The PDK used here is ASAP7 with modified .lib files: the timing, capacitance and power values were changed, while the .lef, .gds and wire RC files are unchanged. All results below are for the modified .lib, and differ from what the original PDK gives.

**config.mk**
```make
export PLATFORM = asap7
export DESIGN_NAME = truth_table_sweeper
export DESIGN_NICKNAME = d
export VERILOG_FILES = /design/src/rtl/truth_table_sweeper.sv
export SDC_FILE = /design/constraint.sdc
export NUM_CORES = 1
export LEC_CHECK = 0
export BUFFER_PORTS_ARGS = -buffer_cell BUFx2_ASAP7_75t_R
export CAP_MARGIN = 10
export CORE_MARGIN = 1
export CORE_UTILIZATION = 30
export CORNER = TC
export CTS_BUF_LIST = BUFx8_ASAP7_75t_R
export DETAILED_ROUTE_END_ITERATION = 10
export GPL_TIMING_DRIVEN = 0
export SYNTH_ARGS = -nofsm -noshare
export SYNTH_HDL_FRONTEND = slang
export SYNTH_SLANG_ARGS = --single-unit
export TC_NLDM_LIB_FILES = /design/modified/asap7sc7p5t_AO_RVT_TT_nldm_211120.lib /design/modified/asap7sc7p5t_INVBUF_RVT_TT_nldm_220122.lib /design/modified/asap7sc7p5t_OA_RVT_TT_nldm_211120.lib /design/modified/asap7sc7p5t_SIMPLE_RVT_TT_nldm_211120.lib /design/modified/asap7sc7p5t_SEQ_RVT_TT_nldm_220123.lib
```
**constraint.sdc**
```tcl
# times in ps, capacitances in fF
create_clock -name clk -period 325 [get_ports clk]
set_input_delay 65 -clock clk [delete_from_list [all_inputs] [get_ports clk]]
set_output_delay 65 -clock clk [all_outputs]
set_load 2 [all_outputs]
```
**src/rtl/truth_table_sweeper.sv**
```systemverilog
// truth_table_sweeper: steps a shared 4-bit vector through all 16 combinations,
// waits SETTLE_CYCLES per vector, samples two function outputs and builds both
// truth tables plus a mismatch count and the lowest mismatching vector.
module truth_table_sweeper #(
  parameter int SETTLE_CYCLES = 2
) (
  input  logic        clk,
  input  logic        rst,
  input  logic        start,
  output logic        busy,
  output logic        done,
  output logic [3:0]  vec,
  input  logic        e_in,
  input  logic        m_in,
  output logic [15:0] tt_e,
  output logic [15:0] tt_m,
  output logic [4:0]  mismatch_cnt,
  output logic        any_mismatch,
  output logic [3:0]  first_mismatch
);

  typedef enum logic [1:0] {
    IDLE   = 2'd0,
    SETTLE = 2'd1,
    SAMPLE = 2'd2,
    DONE   = 2'd3
  } state_t;

  // Last settle count before the vector is considered stable.
  localparam logic [3:0] CNT_LAST = 4'(SETTLE_CYCLES - 1);

  state_t     state;
  logic [3:0] cnt;

  // Sweep sequencer: owns the vector, settle counter and all captured results.
  always_ff @(posedge clk or posedge rst) begin
    if (rst) begin
      state          <= IDLE;
      cnt            <= 4'd0;
      vec            <= 4'd0;
      tt_e           <= 16'h0000;
      tt_m           <= 16'h0000;
      mismatch_cnt   <= 5'd0;
      any_mismatch   <= 1'b0;
      first_mismatch <= 4'd0;
    end else begin
      case (state)
        IDLE: begin
          // Results from the previous sweep stay visible until a new start.
          if (start) begin
            vec            <= 4'd0;
            cnt            <= 4'd0;
            tt_e           <= 16'h0000;
            tt_m           <= 16'h0000;
            mismatch_cnt   <= 5'd0;
            any_mismatch   <= 1'b0;
            first_mismatch <= 4'd0;
            state          <= SETTLE;
          end
        end
        SETTLE: begin
          if (cnt == CNT_LAST) begin
            state <= SAMPLE;
          end else begin
            cnt <= cnt + 4'd1;
          end
        end
        SAMPLE: begin
          tt_e[vec] <= e_in;
          tt_m[vec] <= m_in;
          if (e_in != m_in) begin
            mismatch_cnt <= mismatch_cnt + 5'd1;
            if (!any_mismatch) begin
              first_mismatch <= vec;
              any_mismatch   <= 1'b1;
            end
          end
          // vec parks at 15 after the last sample rather than wrapping to 0.
          if (vec == 4'd15) begin
            state <= DONE;
          end else begin
            vec   <= vec + 4'd1;
            cnt   <= 4'd0;
            state <= SETTLE;
          end
        end
        DONE: begin
          state <= IDLE;
        end
        default: begin
          state <= IDLE;
        end
      endcase
    end
  end

  // Status flags decode straight from the state register; no input feeds them.
  assign busy = (state == SETTLE) || (state == SAMPLE);
  assign done = (state == DONE);

endmodule

```
**asap7_excerpts/config.mk**
```make
# Excerpt of asap7/config.mk
# A value set with ?= is a default, which the design's own settings replace.
export DONT_USE_CELLS          = *x1p*_ASAP7* *xp*_ASAP7*
export DONT_USE_CELLS          += SDF* ICG*
export MIN_ROUTING_LAYER       ?= M2
export MIN_CLK_ROUTING_LAYER   ?= M4
export MAX_ROUTING_LAYER       ?= M7
```
**asap7_excerpts/tech.lef**
```lef
# Excerpt of asap7/lef/asap7_tech_1x_201209.lef
LAYER M1
  TYPE ROUTING ;
  DIRECTION VERTICAL ;
  PITCH 0.036 ;
  WIDTH 0.018 ;
END M1
LAYER M2
  TYPE ROUTING ;
  DIRECTION HORIZONTAL ;
  WIDTH 0.018 ;
  PITCH 0.045 0.036 ;
END M2
LAYER M3
  TYPE ROUTING ;
  DIRECTION VERTICAL ;
  PITCH 0.036 ;
  WIDTH 0.018 ;
END M3
LAYER M4
  TYPE ROUTING ;
  DIRECTION HORIZONTAL ;
  PITCH 0.048 ;
  WIDTH 0.024 ;
END M4
LAYER M5
  TYPE ROUTING ;
  DIRECTION VERTICAL ;
  PITCH 0.048 ;
  WIDTH 0.024 ;
END M5
LAYER M6
  TYPE ROUTING ;
  DIRECTION HORIZONTAL ;
  PITCH 0.064 ;
  WIDTH 0.032 ;
END M6
LAYER M7
  TYPE ROUTING ;
  DIRECTION VERTICAL ;
  PITCH 0.064 ;
  WIDTH 0.032 ;
  TYPE ROUTING ;
  DIRECTION VERTICAL ;
END M7
# Excerpt of asap7/lef/asap7sc7p5t_28_R_1x_220121a.lef
SITE asap7sc7p5t
  CLASS CORE ;
  SIZE 0.054 BY 0.270 ;
END asap7sc7p5t
```
**asap7_excerpts/setRC.tcl**
```tcl
# Excerpt of asap7/setRC.tcl
# Resistance in kohm and capacitance in fF, per um of wire. Final timing uses extracted values instead.
set_layer_rc -layer M2 -resistance 4.62311E-02 -capacitance 1.84542E-01
set_layer_rc -layer M3 -resistance 3.63251E-02 -capacitance 1.53955E-01
set_layer_rc -layer M4 -resistance 2.03083E-02 -capacitance 1.89434E-01
set_layer_rc -layer M5 -resistance 1.93005E-02 -capacitance 1.71593E-01
set_layer_rc -layer M6 -resistance 1.18619E-02 -capacitance 1.76146E-01
set_layer_rc -layer M7 -resistance 1.25311E-02 -capacitance 1.47030E-01
set_wire_rc -signal -resistance 3.23151E-02 -capacitance 1.73323E-01
set_wire_rc -clock -resistance 5.13971E-02 -capacitance 1.44549E-01
```
**asap7_excerpts/modified/cells.lib**
```liberty
/* Modified .lib (not the original ASAP7 values) */
/* An excerpt, not the whole library; the values are the modified ones that the flow read. It holds,
   for a selection of cell families, the type with the most total area after synthesis (run 1). Some
   cells of the worst setup path after layout (run 1) are included. Delay tables are given for some
   arcs of that path, cut to the rows and columns near its slews and loads. Where several tables fit
   an arc's edges, the slowest sets its delay; tables that set no delay on this path are left out.
   Further tables are examples, with their first few index points only. Units and nominal
   conditions, the same in each file, are given once. Everything else is left out. */
/* /design/modified/asap7sc7p5t_AO_RVT_TT_nldm_211120.lib (modified) */
library (asap7sc7p5t_AO_RVT_TT_nldm_211120) {
  delay_model : table_lookup;
  capacitive_load_unit (1,ff);
  leakage_power_unit : "1pW";
  time_unit : "1ps";
  voltage_unit : "1V";
  input_threshold_pct_fall : 50;
  input_threshold_pct_rise : 50;
  nom_voltage : 0.7;
  output_threshold_pct_fall : 50;
  output_threshold_pct_rise : 50;
  slew_lower_threshold_pct_fall : 10;
  slew_lower_threshold_pct_rise : 10;
  slew_upper_threshold_pct_fall : 90;
  slew_upper_threshold_pct_rise : 90;
  lu_table_template (delay_template_7x7_x1) {
    variable_1 : input_net_transition;
    variable_2 : total_output_net_capacitance;
  }
  cell (AO21x1_ASAP7_75t_R) {
    area : 0.08748;
    leakage_power () {
      value : 219.613;
    }
    pin (Y) {
      direction : output;
      function : "(A1 * A2) + (B)";
      timing () {
        related_pin : "B";
        timing_sense : positive_unate;
        timing_type : combinational;
        when : "(!A1 * A2)";
        cell_rise (delay_template_7x7_x1) {
          index_1 ("20, 40");
          index_2 ("0.72, 1.44");
          values ( \
            "30.1273, 35.1805", \
            "36.8862, 42.0196" \
          );
        }
      }
    }
    pin (A1) {
      direction : input;
      capacitance : 0.739513;
    }
    pin (A2) {
      direction : input;
      capacitance : 0.758127;
    }
    pin (B) {
      direction : input;
      capacitance : 0.75908;
    }
  }
}
/* /design/modified/asap7sc7p5t_INVBUF_RVT_TT_nldm_220122.lib (modified) */
library (asap7sc7p5t_INVBUF_RVT_TT_nldm_211120) {
  lu_table_template (delay_template_7x7_x1) {
    variable_1 : input_net_transition;
    variable_2 : total_output_net_capacitance;
  }
  power_lut_template (power_template_7x7_x1) {
    variable_1 : input_transition_time;
    variable_2 : total_output_net_capacitance;
  }
  cell (BUFx2_ASAP7_75t_R) {
    area : 0.0729;
    leakage_power () {
      value : 204.639;
    }
    pin (Y) {
      direction : output;
      function : "A";
    }
    pin (A) {
      direction : input;
      capacitance : 0.582364;
    }
  }
  cell (BUFx6f_ASAP7_75t_R) {
    area : 0.1458;
    pin (Y) {
      direction : output;
      function : "A";
      timing () {
        related_pin : "A";
        timing_sense : positive_unate;
        timing_type : combinational;
        cell_rise (delay_template_7x7_x1) {
          index_1 ("10, 20");
          index_2 ("2.88, 5.76");
          values ( \
            "16.4199, 18.8364", \
            "19.7255, 22.1322" \
          );
        }
      }
    }
    pin (A) {
      direction : input;
      capacitance : 1.31113;
    }
  }
  cell (INVx1_ASAP7_75t_R) {
    area : 0.04374;
    leakage_power () {
      value : 57.8094;
    }
    pin (Y) {
      direction : output;
      function : "!A";
      internal_power () {
        related_pin : "A";
        rise_power (power_template_7x7_x1) {
          index_1 ("5, 10, 20");
          index_2 ("0.72, 1.44");
          values ( \
            "0.096045, 0.098558", \
            "0.0918272, 0.094198", \
            "0.0903483, 0.091847" \
          );
        }
      }
    }
    pin (A) {
      direction : input;
      capacitance : 0.880298;
    }
  }
  cell (INVx4_ASAP7_75t_R) {
    area : 0.08748;
    pin (Y) {
      direction : output;
      function : "!A";
      timing () {
        related_pin : "A";
        timing_sense : negative_unate;
        timing_type : combinational;
        cell_rise (delay_template_7x7_x1) {
          index_1 ("10, 20");
          index_2 ("2.88, 5.76, 11.52");
          values ( \
            "11.1341, 15.0325, 22.6746", \
            "14.8183, 19.883, 27.8801" \
          );
        }
      }
    }
    pin (A) {
      direction : input;
      capacitance : 3.31776;
    }
  }
}
/* /design/modified/asap7sc7p5t_OA_RVT_TT_nldm_211120.lib (modified) */
library (asap7sc7p5t_OA_RVT_TT_nldm_211120) {
  lu_table_template (delay_template_7x7_x1) {
    variable_1 : input_net_transition;
    variable_2 : total_output_net_capacitance;
  }
  power_lut_template (power_template_7x7_x1) {
    variable_1 : input_transition_time;
    variable_2 : total_output_net_capacitance;
  }
  cell (OA21x2_ASAP7_75t_R) {
    area : 0.10206;
    leakage_power () {
      value : 302.297;
    }
    pin (Y) {
      direction : output;
      function : "(A1 * B) + (A2 * B)";
      timing () {
        related_pin : "A1";
        timing_sense : positive_unate;
        timing_type : combinational;
        cell_rise (delay_template_7x7_x1) {
          index_1 ("5, 10");
          index_2 ("1.44, 2.88");
          values ( \
            "20.8246, 24.4656", \
            "22.3261, 25.9646" \
          );
        }
      }
      internal_power () {
        related_pin : "B";
        when : "(!A1 * A2)";
        rise_power (power_template_7x7_x1) {
          index_1 ("5, 10");
          index_2 ("1.44, 2.88");
          values ( \
            "0.200809, 0.210513", \
            "0.196528, 0.20594" \
          );
        }
      }
    }
    pin (A1) {
      direction : input;
      capacitance : 0.726636;
    }
    pin (A2) {
      direction : input;
      capacitance : 0.766207;
    }
    pin (B) {
      direction : input;
      capacitance : 0.750177;
    }
  }
}
/* /design/modified/asap7sc7p5t_SIMPLE_RVT_TT_nldm_211120.lib (modified) */
library (asap7sc7p5t_SIMPLE_RVT_TT_nldm_211120) {
  lu_table_template (delay_template_7x7_x1) {
    variable_1 : input_net_transition;
    variable_2 : total_output_net_capacitance;
  }
  cell (AND3x1_ASAP7_75t_R) {
    area : 0.08748;
    leakage_power () {
      value : 171.292;
    }
    pin (Y) {
      direction : output;
      function : "(A * B * C)";
      timing () {
        related_pin : "C";
        timing_sense : positive_unate;
        timing_type : combinational;
        cell_rise (delay_template_7x7_x1) {
          index_1 ("10, 20, 40");
          index_2 ("0.72, 1.44");
          values ( \
            "41.0406, 47.3651", \
            "44.0005, 50.3084", \
            "48.9047, 55.3674" \
          );
        }
      }
    }
    pin (A) {
      direction : input;
      capacitance : 0.743091;
    }
    pin (B) {
      direction : input;
      capacitance : 0.696799;
    }
    pin (C) {
      direction : input;
      capacitance : 0.695885;
    }
  }
  cell (NAND2x1_ASAP7_75t_R) {
    area : 0.08748;
    leakage_power () {
      value : 86.6737;
    }
    pin (Y) {
      direction : output;
      function : "(!A) + (!B)";
      timing () {
        related_pin : "A";
        timing_sense : negative_unate;
        timing_type : combinational;
        cell_rise (delay_template_7x7_x1) {
          index_1 ("5, 10, 20");
          index_2 ("0.72, 1.44");
          values ( \
            "11.6224, 14.9423", \
            "13.5436, 16.9725", \
            "17.6408, 21.005" \
          );
        }
      }
    }
    pin (A) {
      direction : input;
      capacitance : 1.34665;
    }
    pin (B) {
      direction : input;
      capacitance : 1.34685;
    }
  }
  cell (NOR2x1_ASAP7_75t_R) {
    area : 0.08748;
    leakage_power () {
      value : 130.48;
    }
    pin (Y) {
      direction : output;
      function : "(!A * !B)";
      timing () {
        related_pin : "A";
        timing_sense : negative_unate;
        timing_type : combinational;
        cell_rise (delay_template_7x7_x1) {
          index_1 ("5, 10");
          index_2 ("0.72, 1.44");
          values ( \
            "11.7751, 15.3347", \
            "13.6828, 17.2705" \
          );
        }
      }
    }
    pin (A) {
      direction : input;
      capacitance : 1.45197;
    }
    pin (B) {
      direction : input;
      capacitance : 1.47491;
    }
  }
  cell (OR3x1_ASAP7_75t_R) {
    area : 0.08748;
    leakage_power () {
      value : 86.9321;
    }
    pin (Y) {
      direction : output;
      function : "(A) + (B) + (C)";
      timing () {
        related_pin : "A";
        timing_sense : positive_unate;
        timing_type : combinational;
        cell_rise (delay_template_7x7_x1) {
          index_1 ("5, 10");
          index_2 ("0.72, 1.44");
          values ( \
            "12.6395, 15.5467", \
            "14.2314, 17.1332" \
          );
        }
      }
    }
    pin (A) {
      direction : input;
      capacitance : 0.810367;
    }
    pin (B) {
      direction : input;
      capacitance : 0.757695;
    }
    pin (C) {
      direction : input;
      capacitance : 0.758087;
    }
  }
  cell (TIEHIx1_ASAP7_75t_R) {
    area : 0.04374;
    leakage_power () {
      value : 1.20126;
    }
    pin (H) {
      direction : output;
      function : "1";
    }
  }
  cell (XNOR2x2_ASAP7_75t_R) {
    area : 0.16038;
    leakage_power () {
      value : 326.421;
    }
    pin (Y) {
      direction : output;
      function : "(A * B) + (!A * !B)";
      timing () {
        related_pin : "A";
        timing_sense : positive_unate;
        timing_type : combinational;
        when : "B";
        cell_rise (delay_template_7x7_x1) {
          index_1 ("5, 10");
          index_2 ("1.44, 2.88, 5.76");
          values ( \
            "39.1022, 45.7012, 57.0339", \
            "41.1639, 47.7621, 59.097" \
          );
        }
      }
    }
    pin (A) {
      direction : input;
      capacitance : 1.42008;
    }
    pin (B) {
      direction : input;
      capacitance : 1.37291;
    }
  }
}
/* /design/modified/asap7sc7p5t_SEQ_RVT_TT_nldm_220123.lib (modified) */
library (asap7sc7p5t_SEQ_RVT_TT_nldm_220123) {
  lu_table_template (delay_template_7x7) {
    variable_1 : input_net_transition;
    variable_2 : total_output_net_capacitance;
  }
  power_lut_template (passive_power_template_7x1) {
    variable_1 : input_transition_time;
  }
  cell (DFFASRHQNx1_ASAP7_75t_R) {
    area : 0.37908;
    leakage_power () {
      value : 294.326;
    }
    pin (QN) {
      direction : output;
      function : "IQN";
      timing () {
        related_pin : "CLK";
        timing_sense : non_unate;
        timing_type : rising_edge;
        cell_fall (delay_template_7x7) {
          index_1 ("5, 10, 20");
          index_2 ("0.72, 1.44, 2.88");
          values ( \
            "66.4417, 73.8289, 85.3644", \
            "68.6153, 76.0195, 87.5607", \
            "72.8792, 80.2855, 91.8289" \
          );
        }
      }
    }
    pin (CLK) {
      direction : input;
      capacitance : 0.532334;
      internal_power () {
        when : "(!D * !RESETN * !SETN * !QN)";
        rise_power (passive_power_template_7x1) {
          index_1 ("5, 10, 20");
          values ( \
            "0.315077, 0.311647, 0.305889" \
          );
        }
      }
    }
    pin (D) {
      direction : input;
      capacitance : 0.645931;
    }
    pin (RESETN) {
      direction : input;
      capacitance : 0.850758;
    }
    pin (SETN) {
      direction : input;
      capacitance : 1.24137;
    }
    ff (IQN,IQNN) {
      clear : "!SETN";
      clocked_on : "CLK";
      next_state : "!D";
      preset : "!RESETN";
    }
  }
}
```
The following results are with the modified .lib, not the original.
==> Cells and area after synthesis (run 1), for the excerpt's cell types <==
{ "synth_cells_by_type": {"columns": ["cell", "n", "total_area_um2"], "rows": [
  ["DFFASRHQNx1", 52, 19.712],
  ["OA21x2", 26, 2.654],
  ["INVx1", 50, 2.187],
  ["AND3x1", 15, 1.312],
  ["AO21x1", 15, 1.312],
  ["NOR2x1", 13, 1.137],
  ["NAND2x1", 12, 1.050],
  ["OR3x1", 10, 0.875],
  ["BUFx2", 10, 0.729],
  ["XNOR2x2", 2, 0.321],
  ["INVx4", 1, 0.087],
  ["TIEHIx1", 1, 0.044],
  ["types not in the excerpt (22)", 86, 10.002],
  ["total", 293, 41.422]
]} }

==> Worst setup path after layout (run 1), arc by arc <==
Loads are pin plus wire capacitance. Wire resistance can move a delay away from a plain table lookup.
{ "layout_launch": {"path_kind": "reg2reg", "launch_clk_at_ps": 50.4} }
{ "layout_arcs": {"columns": ["cell", "pins", "edge_in_out", "input_wire_delay_ps", "input_slew_ps", "load_fF", "arc_delay_ps", "t_out_ps"], "rows": [
  ["DFFASRHQNx1", "CLK -> QN", "rise -> fall", 0.0, 20.0, 1.23, 78.1, 128.5],
  ["BUFx4f", "A -> Y", "fall -> fall", 0.1, 32.5, 7.58, 31.1, 159.7],
  ["INVx4", "A -> Y", "fall -> rise", 0.9, 19.0, 7.08, 20.8, 181.5],
  ["AND4x1", "A -> Y", "rise -> rise", 0.9, 27.3, 1.15, 58.3, 240.6],
  ["BUFx3", "A -> Y", "rise -> rise", 0.2, 31.3, 2.83, 25.6, 266.4],
  ["BUFx6f", "A -> Y", "rise -> rise", 0.2, 13.2, 4.30, 18.5, 285.1],
  ["AND3x1", "C -> Y", "rise -> rise", 0.4, 11.1, 0.79, 42.0, 327.4],
  ["AO21x1", "B -> Y", "rise -> rise", 0.1, 24.1, 0.90, 32.8, 360.2]
]} }
{ "layout_capture": {"t_arrival_ps": 360.3, "required_ps": 351.8, "path_slack_ps": -8.5} }

The following results are with the modified .lib, not the original.
==> impl_metrics.json, run 1 <==
{
  "status": "finished with violations",
  "failed_checks": "setup timing",
  "cts_buffers": 5,
  "wirelength_m2_microns": 364,
  "num_vias": 3249,
  "finalSetupViolCount": 7,
  "postPlaceCellArea_sq_um": 50.5,
  "fin_util": 0.403,
  "clkTransAtPathRegs_ps": 20,
  "antennaDiodeCount": 0,
  "critical_path_peak_fanout": 7,
  "grt_first_pass_wirelength_microns": 1520,
  "yosysSeqAreaShare": 0.476,
  "worst_slew_pin_slew_ps": 115,
  "yosys.area.top_type": "DFFASRHQNx1",
  "ctsHtreeMaxLevel": 2,
  "wirelength_microns": 932,
  "multi_input_area_sq_um": 17.8,
  "cts_root_buffer": "BUFx8",
  "fin_crit_ps": 333,
  "rsz0062_at_grt": "true",
  "hp-class": "input port to async pin",
  "post-route-drc-count": 0,
  "power_mw": 0.916,
  "row_count": 43,
  "crit_family": "simple AND/OR/NAND/NOR gates",
  "synthAdderAreaFrac": 0,
  "endpoint_kind": "register",
  "layout_commonest_cell": "BUFx2",
  "p_per_area_mw_per_mm2": 16700,
  "mostFrequentLayoutCells": "BUFx2 (57), DFFASRHQNx1 (52), TIEHIx1 (52)",
  "max_freq_mhz": 3000,
  "synthCells": 293,
  "crit_chain": "BUFx4f -> INVx4 -> AND4x1 -> BUFx3 -> BUFx6f -> AND3x1 -> AO21x1",
  "arrival_ps": 360,
  "synth_warnings": 1,
  "synth_compound_area_frac": 0.231,
  "cts_tree": "built",
  "place.gp.congestion": 0.559,
  "syn2layout_area_growth_pct": 32.4,
  "skew_ps": 3.38,
  "ir_drop_mv": 4.01,
  "synth_comb_area_leader": "compound AO/OA/AOI/OAI gates",
  "cts_sinks": 52,
  "dieHeight_microns": 13.8,
  "grt-ovfl-total": 0,
  "cp.required_ps": 352,
  "synth.area.top_cells": "DFFASRHQNx1 (48%), OA21x2 (6.4%), INVx1 (5.3%)",
  "slowest_stage": "DFFASRHQNx1",
  "cp-start-kind": "register",
  "die_w_microns": 13.8,
  "vias_per_cell": 6.28,
  "ys_types": 34,
  "leakage_nw": 63.6,
  "synth_xor_area_frac": 0.0158,
  "nets": 435,
  "hold_ws_ps": 25.7,
  "postRouteAntennaNets": 0,
  "die_area_sq_um": 189,
  "n_fill_cell": 720,
  "drtPass1Iterations": 4,
  "r2r-start": "vec[3]",
  "critPathLaunch": "vec[3]",
  "final_layout_size_suffix_gt1_frac": 0.371,
  "postLayoutCellArea_sq_um": 54.8,
  "yosys.area_share.simple": 0.179,
  "slowest_delay_ps": 78,
  "dp_hpwl_microns": 691,
  "hold_viol": 0,
  "synth_top_area_share": 0.476,
  "critPathBufInv": 4,
  "clk_latency_ps": 51,
  "ys_seq_elements": 52,
  "numPortBuffers": 52,
  "wl_m4_microns": 74,
  "fin_crit_sh": 1.03,
  "drt_iter0_markers": 60,
  "start_util": 0.304,
  "clockBufferDepth": 2,
  "grt_usage": 0.0611,
  "route.m3.wl_microns": 469,
  "slew_violations": 0,
  "core_sq_um": 136,
  "wl_per_cell_microns": 1.80,
  "grt_start_max_net_pins": 23,
  "synth.cell_area_sq_um": 41.4,
  "setup_ws_ps": -8.48,
  "pin_count": 53,
  "syn_avg_cell_area_sq_um": 0.141,
  "grt_pass1_vias": 3019,
  "crit_type": "register to register",
  "regArea_sq_um": 19.7,
  "drv_cap": 0,
  "relSlewSlack": 0.639
}
area by class of cell:
cell class / count / share of cell area
plain buffers: 17 / 0.0330
clock buffers: 6 / 0.0191
clock inverters: 2 / 0.00213
inverters: 54 / 0.0457
multi-input cells: 167 / 0.325
flip-flops and latches: 52 / 0.359
well taps: 86 / 0.0457
tie cells: 52 / 0.0415
repair buffers: 81 / 0.128
sequential cells by signal (all words and copies together) (netlist names):
register	flops
any_mismatch	1
cnt	4
first_mismatch	4
mismatch_cnt	5
state	2
tt_e	16
tt_m	16
vec	4
path summary, 6_finish.rpt:
kind	end	slack [ps]	cells after the start
setup / recovery	tt_m[11]	-8	7
hold / removal	tt_e[13]	26	2
setup reg to reg	tt_m[11]	-8	7
hold reg to reg	tt_e[4]	74	1
max in group asynchronous	first_mismatch[1]	226	3
min in group clk	tt_e[4]	74	1
layer usage:
layer | vias to the layer above | GRT usage | share of wire
M3 | 179 | 0.124 | 0.50
M7 | - | 0 | 0
M2 | 1829 | 0.141 | 0.39
M6 | 0 | 0 | 0
M1 | 1206 | - | -
M4 | 35 | 0.0179 | 0.079
M5 | 0 | 0.0148 | 0.024
worst reg2reg max path, stage delays in order (launching register included):
cell	delay (ps)
DFFASRHQNx1	78
BUFx4f	31
INVx4	22
AND4x1	59
BUFx3	26
BUFx6f	19
AND3x1	42
AO21x1	33
report_power, final:
part	internal [mW]	total (mW)	switching [mW]
registers	0.220	0.250	0.0298
logic	0.220	0.529	0.309
clock network	0.0682	0.137	0.0683
total	0.508	0.916	0.407
cell families after synthesis:
logic type                Yosys count
AOI/OAI and AO/OA                  84
xor gates and xnor gates            4
buffers and inverters              73
DFF                                52
other                               1
and+or+nand+nor                    79
synth_stat cells:
cell and instances:
OAI22x1 15, AND5x2 1, OR5x1 3, AO21x2 1, INVx1 50, INVx2 3
OA21x2 26, INVx4 1, AO221x1 3, OAI21x1 14, AND4x1 7, TIEHIx1 1
AND4x2 1, BUFx4f 2, XOR2x1 1, XOR2x2 1, AO32x1 4, NOR2x1 13
NAND2x1 12, OR3x1 10, AO21x1 15, AND2x2 7, OA211x2 1, AO22x1 2
OR2x2 5, BUFx3 7, OR4x1 5, AOI22x1 1, DFFASRHQNx1 52, AO22x2 1
AOI21x1 1, XNOR2x2 2, AND3x1 15, BUFx2 10
through the flow:
stage | setup WS [ps] | TNS (ps) | instances
after global placement | -19.9 | -708 | 482
after detailed placement | -21.8 | -212 | 484
final | -8.48 | -50.8 | 517
after global routing | -16.1 | -108 | 517
after CTS | -9.40 | -32.9 | 511
after floorplan | 0.938 | 0 | 344
what timing repair did:
action / in CTS / in global routing
setup buffers: 19 / 8
endpoints found under the setup margin: 25 / 23
pin swaps: 7 / 7
hold buffers: 0 / 0
gates resized for setup: 23 / 5
No activity file was read; power rests on OpenSTA's default activity.
==> inputs of run 2 (changes only) <==
==> constraint.sdc (replaced) <==
# times in ps, capacitances in fF
create_clock -name clk -period 330 [get_ports clk]
set_input_delay 66 -clock clk [delete_from_list [all_inputs] [get_ports clk]]
set_output_delay 66 -clock clk [all_outputs]
set_load 2 [all_outputs]
The following results are with the modified .lib, not the original.
==> run 2 against run 1 <==
The flow still finishes with violations (setup timing); largest power group unchanged; sequential share of layout area grew 0.077 points; global-route usage is essentially flat; critical endpoint unchanged; wire length shrank 0.11%; sequential cell count is the same; worst setup slack gained 6.1 ps; highest routed layer unchanged; register-to-register slack gained 6 ps; power shrank 2.5%; clock power is essentially flat; fmax grew 0.32%; critical path depth is the same; sequential power shrank 2%.
==> impl_metrics.json, run 2 (synthesis gave the netlist of run 1 again) <==
{
  "status": "finished with violations",
  "failed_checks": "setup timing",
  "endpoint_kind": "register",
  "slew_violations": 0,
  "dp_hpwl_microns": 691,
  "relSlewSlack": 0.640,
  "rsz0062_at_grt": "true",
  "hp-class": "input port to async pin",
  "grt_start_max_net_pins": 23,
  "crit_end": "tt_m[11]",
  "cts_buffers": 5,
  "post-route-drc-count": 0,
  "power_switching_mw": 0.399,
  "crit_family": "simple AND/OR/NAND/NOR gates",
  "row_count": 43,
  "vias_per_cell": 6.27,
  "cp.required_ps": 357,
  "max_freq_mhz": 3010,
  "ir_drop_mv": 3.98,
  "nets": 435,
  "route.m3.wl_microns": 469,
  "wirelength_microns": 931,
  "top_regs": "tt_e (16), tt_m (16), mismatch_cnt (5)",
  "hold_ws_ps": 27.1,
  "clkTransAtPathRegs_ps": 20,
  "critical_path_peak_fanout": 7,
  "grt-ovfl-total": 0,
  "sw_frac_of_total": 0.447,
  "die_area_sq_um": 189,
  "cts_root_buffer": "BUFx8",
  "num_vias": 3243,
  "drv_cap": 0,
  "core_sq_um": 136,
  "syn2layout_area_growth_pct": 32.1,
  "wirelength_m2_microns": 363,
  "hold_viol": 0,
  "fin_crit_sh": 1.01,
  "place.gp.congestion": 0.559,
  "cts_sinks": 52,
  "cp-start-kind": "register",
  "fin_crit_ps": 332,
  "p_per_area_mw_per_mm2": 16300,
  "pwr-share-seq": 0.276,
  "p_comb_frac": 0.574,
  "slowest_stage": "DFFASRHQNx1",
  "dp.cells": 484,
  "grt_first_pass_wirelength_microns": 1520,
  "crit_cells": 7,
  "rr_worst_depth": 7,
  "r2r-start": "vec[3]",
  "wl_m4_microns": 75,
  "wl_per_cell_microns": 1.80,
  "drt_iter0_markers": 63,
  "numPortBuffers": 52,
  "skew_ps": 3.35,
  "timing.rr.end": "tt_m[11]",
  "final_cell_count_no_fill": 517,
  "slowest_delay_ps": 78,
  "place_ws_ps": -17.8,
  "crit_chain": "BUFx4f -> INVx4 -> AND4x1 -> BUFx3 -> BUFx6f -> AND3x1 -> AO21x1",
  "finalSetupViolCount": 6,
  "critPathLaunch": "vec[3]",
  "n_fill_cell": 724,
  "postRouteAntennaNets": 0,
  "clockBufferDepth": 2,
  "drtPass1Iterations": 3,
  "leakage_nw": 63.4,
  "arrival_ps": 359,
  "r2r_slack_ps": -2,
  "mostFrequentLayoutCells": "BUFx2 (57), DFFASRHQNx1 (52), TIEHIx1 (52)",
  "grt_pass1_vias": 3027,
  "setup-tns-final_ps": -8.57,
  "dieHeight_microns": 13.8,
  "setup_ws_ps": -2.42,
  "internal-power_mw": 0.493,
  "pin_count": 53,
  "start_util": 0.304,
  "die_w_microns": 13.8,
  "antennaDiodeCount": 0,
  "crit_type": "register to register",
  "power_frac_clock": 0.151,
  "cts_hold_buf": 0,
  "ctsHtreeMaxLevel": 2,
  "critPathBufInv": 4,
  "final_layout_size_suffix_gt1_frac": 0.371,
  "grt_usage": 0.0612,
  "cts_tree": "built",
  "worst_slew_pin_slew_ps": 115,
  "clk_latency_ps": 51,
  "layout_commonest_cell": "BUFx2"
}
[run 2: power by group through the flow]
stage	combinational, mW	sequential, mW	clock (mW)
finish	0.512	0.246	0.134
detailed placement	0.433	0.257	0
global route	0.535	0.249	0.142
floorplan	0.349	0.253	0
global placement	0.429	0.256	0
CTS	0.501	0.250	0.135
[run 2: worst min path at each step]
stage,from,endpoint,cells past startpoint,slack (ps)
2_1_floorplan,tt_e[0],tt_e[0],1,73
3_3_place_gp,tt_e[5],tt_e[5],1,75
3_5_place_dp,tt_e[4],tt_e[4],1,75
4_1_cts,rst,tt_e[10],2,28
5_1_grt,rst,tt_e[10],2,28
6_report,rst,tt_e[13],2,27
[run 2: final cells by class]
class | count | area, sq um | area share
Timing Repair Buffer | 81 | 6.98 | 0.128
Sequential cell | 52 | 19.7 | 0.360
Inverter | 54 | 2.51 | 0.0458
Tie cell | 52 | 2.27 | 0.0416
Clock inverter | 2 | 0.117 | 0.00213
Multi-Input combinational cell | 167 | 17.8 | 0.326
Clock buffer | 6 | 1.05 | 0.0192
Buffer | 17 | 1.75 | 0.0320
Tap cell | 86 | 2.51 | 0.0458
[run 2: worst register-to-register path: stages, from the launching register on]
cell and delay, ps:
DFFASRHQNx1 78, BUFx4f 31, INVx4 22, AND4x1 58, BUFx3 26, BUFx6f 19
AND3x1 42, AO21x1 33
[run 2: metal layers]
metal,vias up,GRT usage,part of all wire
M7,-,0,0
M6,0,0,0
M5,0,0.0143,0.024
M4,34,0.0179,0.081
M3,181,0.125,0.50
M2,1822,0.141,0.39
M1,1206,-,-
[run 2: what timing repair did]
action,4_1_cts,5_1_grt
gates cloned,0,0
setup endpoints to repair,16,22
setup buffers,19,8
pin swaps,7,5
gates resized for setup,23,2
[run 2: through the flow]
stage | total power [mW] | utilization | instance area (sq um)
CTS | 0.886 | 0.398 | 54.2
global route | 0.926 | 0.402 | 54.7
floorplan | 0.602 | - | 43.7
detailed placement | 0.690 | 0.371 | 50.5
global placement | 0.686 | 0.367 | 50.0
finish | 0.893 | 0.402 | 54.7
==> inputs of run 3 (changes only) <==
--- a/config.mk
+++ b/config.mk
@@ -5,6 +5,7 @@
 export SDC_FILE = /design/constraint.sdc
 export NUM_CORES = 1
 export LEC_CHECK = 0
+export ABC_AREA = 1
 export BUFFER_PORTS_ARGS = -buffer_cell BUFx2_ASAP7_75t_R
 export CAP_MARGIN = 10
 export CORE_MARGIN = 1
The following results are with the modified .lib, not the original.
==> run 3 against run 2 <==
The flow now finishes without violations; die area is 4.1% higher; first-iteration DRC count is 17% lower; final cell count is 0.39% higher; critical endpoint is now busy.
==> impl_metrics.json, run 3 <==
{
  "status": "finished clean",
  "p_per_area_mw_per_mm2": 15400,
  "synth_comb_area_leader": "compound AO/OA/AOI/OAI gates",
  "die_area_sq_um": 197,
  "ys_types": 27,
  "max_freq_mhz": 3080,
  "num_vias": 3061,
  "arrival_ps": 258,
  "crit_end": "busy",
  "cp.required_ps": 264,
  "antennaDiodeCount": 0,
  "synth-async-reset-ratio": 1.00,
  "synth.area.top_cells": "DFFASRHQNx1 (45%), OAI21x1 (19%), OR3x1 (7.9%)",
  "grt_start_max_net_pins": 21,
  "critPathLaunch": "state[1]",
  "drt_iter0_markers": 52,
  "r2r_slack_ps": 16,
  "finalSetupViolCount": 0,
  "cts_sinks": 52,
  "slew_violations": 0,
  "endpoint_kind": "output pin",
  "synthAdderAreaFrac": 0,
  "dp_hpwl_microns": 706,
  "synthCells": 309,
  "grt_pass1_vias": 2968,
  "place.gp.congestion": 0.534,
  "dieHeight_microns": 14.0,
  "skew_ps": 4.07,
  "crit_chain": "BUFx12 -> INVx11 -> NOR2x2 -> INVx2 -> NAND2x1 -> BUFx3",
  "crit_type": "register to output pin",
  "hold_ws_ps": 35.8,
  "syn_avg_cell_area_sq_um": 0.141,
  "cp-start-kind": "register",
  "slowest_stage": "DFFASRHQNx1",
  "synth_warnings": 1,
  "drv_cap": 0,
  "pin_count": 53,
  "nets": 435,
  "synth_top_area_share": 0.454,
  "cts_root_buffer": "BUFx8",
  "yosysSeqAreaShare": 0.454,
  "mostFrequentLayoutCells": "OAI21x1 (72), BUFx2 (54), DFFASRHQNx1 (52), TIEHIx1 (52), INVx1 (51)",
  "post-route-drc-count": 0,
  "ys_seq_elements": 52,
  "synth_common_cells": "OAI21x1 (72), DFFASRHQNx1 (52), INVx1 (50)",
  "critical_path_peak_fanout": 6,
  "place_ws_ps": 5.98,
  "cts_buffers": 5,
  "layout_commonest_cell": "OAI21x1",
  "core_sq_um": 142,
  "fin_crit_sh": 0.982,
  "top_regs": "tt_e (16), tt_m (16), mismatch_cnt (5)",
  "grt_usage": 0.0596,
  "numPortBuffers": 52,
  "synth_xor_area_frac": 0.0111,
  "postLayoutCellArea_sq_um": 54.5,
  "worst_slew_pin_slew_ps": 133,
  "postRouteAntennaNets": 0,
  "final_layout_size_suffix_gt1_frac": 0.288,
  "yosys_most_used_dff": "DFFASRHQNx1",
  "clockBufferDepth": 2,
  "synth_compound_area_frac": 0.268,
  "hp-class": "input port to async pin",
  "setup-tns-final_ps": 0,
  "ir_drop_mv": 2.87,
  "vias_per_cell": 5.90,
  "syn2layout_area_growth_pct": 25.6,
  "postPlaceCellArea_sq_um": 52.5,
  "relSlewSlack": 0.584,
  "leakage_nw": 58.4,
  "timing.rr.end": "cnt[0]",
  "wl_per_cell_microns": 1.74,
  "clkTransAtPathRegs_ps": 21,
  "grt_first_pass_wirelength_microns": 1480,
  "fin_crit_ps": 324,
  "hold_viol": 0,
  "clk_latency_ps": 52,
  "cts_tree": "built",
  "ctsHtreeMaxLevel": 2,
  "rsz0062_at_grt": "true",
  "yosys.area.top_type": "DFFASRHQNx1",
  "yosys.area_share.simple": 0.156,
  "r2r-start": "cnt[0]",
  "setup_ws_ps": 5.82,
  "wirelength_microns": 904,
  "rr_worst_depth": 7,
  "drtPass1Iterations": 3,
  "synth.cell_area_sq_um": 43.4,
  "grt-ovfl-total": 0,
  "slowest_delay_ps": 81,
  "start_util": 0.305,
  "die_w_microns": 14.0,
  "yosysMostFrequentCell": "OAI21x1",
  "row_count": 44
}
-- run 3: cell types whose count changed after synthesis, moves of 4 or more --
cell and change:
AND4x1 -7, OR4x1 -4, BUFx2 -6, AND2x2 -6, OR3x1 +29, AO21x1 -11
AO32x1 -4, OA21x2 -8, OAI21x1 +58, NOR2x1 -4, AND3x1 -15, NAND2x1 +7
OAI22x1 -11
-- run 3: area by class of cell --
class,instances,area (sq um)
Fill cell,741,87.9
Sequential cell,52,19.7
Multi-Input combinational cell,180,19.0
Timing Repair Buffer,63,5.03
Inverter,61,3.11
Tap cell,88,2.57
Tie cell,52,2.27
Buffer,15,1.76
Clock buffer,6,1.05
Clock inverter,2,0.0875
-- run 3: routing by layer --
| metal | vias to the layer above | part of all wire | wire [microns] | global-route usage |
|---|---|---|---|---|
| M6 | 0 | 0 | 0 | 0 |
| M7 | - | 0 | 0 | 0 |
| M1 | 1188 | - | - | - |
| M5 | 0 | 0.037 | 33 | 0.0212 |
| M4 | 36 | 0.056 | 51 | 0.0165 |
| M3 | 113 | 0.51 | 461 | 0.119 |
| M2 | 1724 | 0.39 | 357 | 0.134 |
-- run 3: metrics by stage --
stage                     instances  power (mW)  utilization
after floorplan                 360       0.612            -
after global placement          500       0.677        0.365
after detailed placement        502       0.682        0.368
after CTS                       516       0.835        0.381
after global routing            519       0.871        0.383
final                           519       0.839        0.383
-- run 3: cells by family after synthesis --
family,after synthesis
AO/OA/AOI/OAI,102
XOR/XNOR,3
buffers and inverters,76
flip-flops,52
other,1
AND/OR/NAND/NOR,75
-- run 3: worst min path at each step --
| stage | start | endpoint | slack (ps) |
|---|---|---|---|
| 5_1_grt | rst | tt_e[10] | 36 |
| 6_report | rst | cnt[0] | 36 |
| 4_1_cts | rst | tt_e[10] | 36 |
| 3_3_place_gp | mismatch_cnt[4] | mismatch_cnt[4] | 74 |
| 2_1_floorplan | mismatch_cnt[4] | mismatch_cnt[4] | 72 |
| 3_5_place_dp | mismatch_cnt[4] | mismatch_cnt[4] | 74 |
-- run 3: what timing repair did --
| item | in CTS | in global routing |
|---|---|---|
| gates resized for setup | 6 | 1 |
| pin swaps | 1 | 1 |
| setup buffers | 6 | 3 |
| setup endpoints to repair | 1 | 2 |
| hold buffers | 0 | 0 |
-- run 3: report_power, final --
group | internal (mW) | switching [mW] | leakage (nW) | total (mW)
combinational | 0.166 | 0.325 | 48.5 | 0.491
clock | 0.0668 | 0.0662 | 2.21 | 0.133
sequential | 0.192 | 0.0231 | 7.70 | 0.215
total | 0.425 | 0.414 | 58.4 | 0.839
-- run 3: critical path: cells and delay by family (launching register included) --
family | cells | cell delay (ps)
flops | 1 | 81
buf+inv | 4 | 93
simple gates | 2 | 30
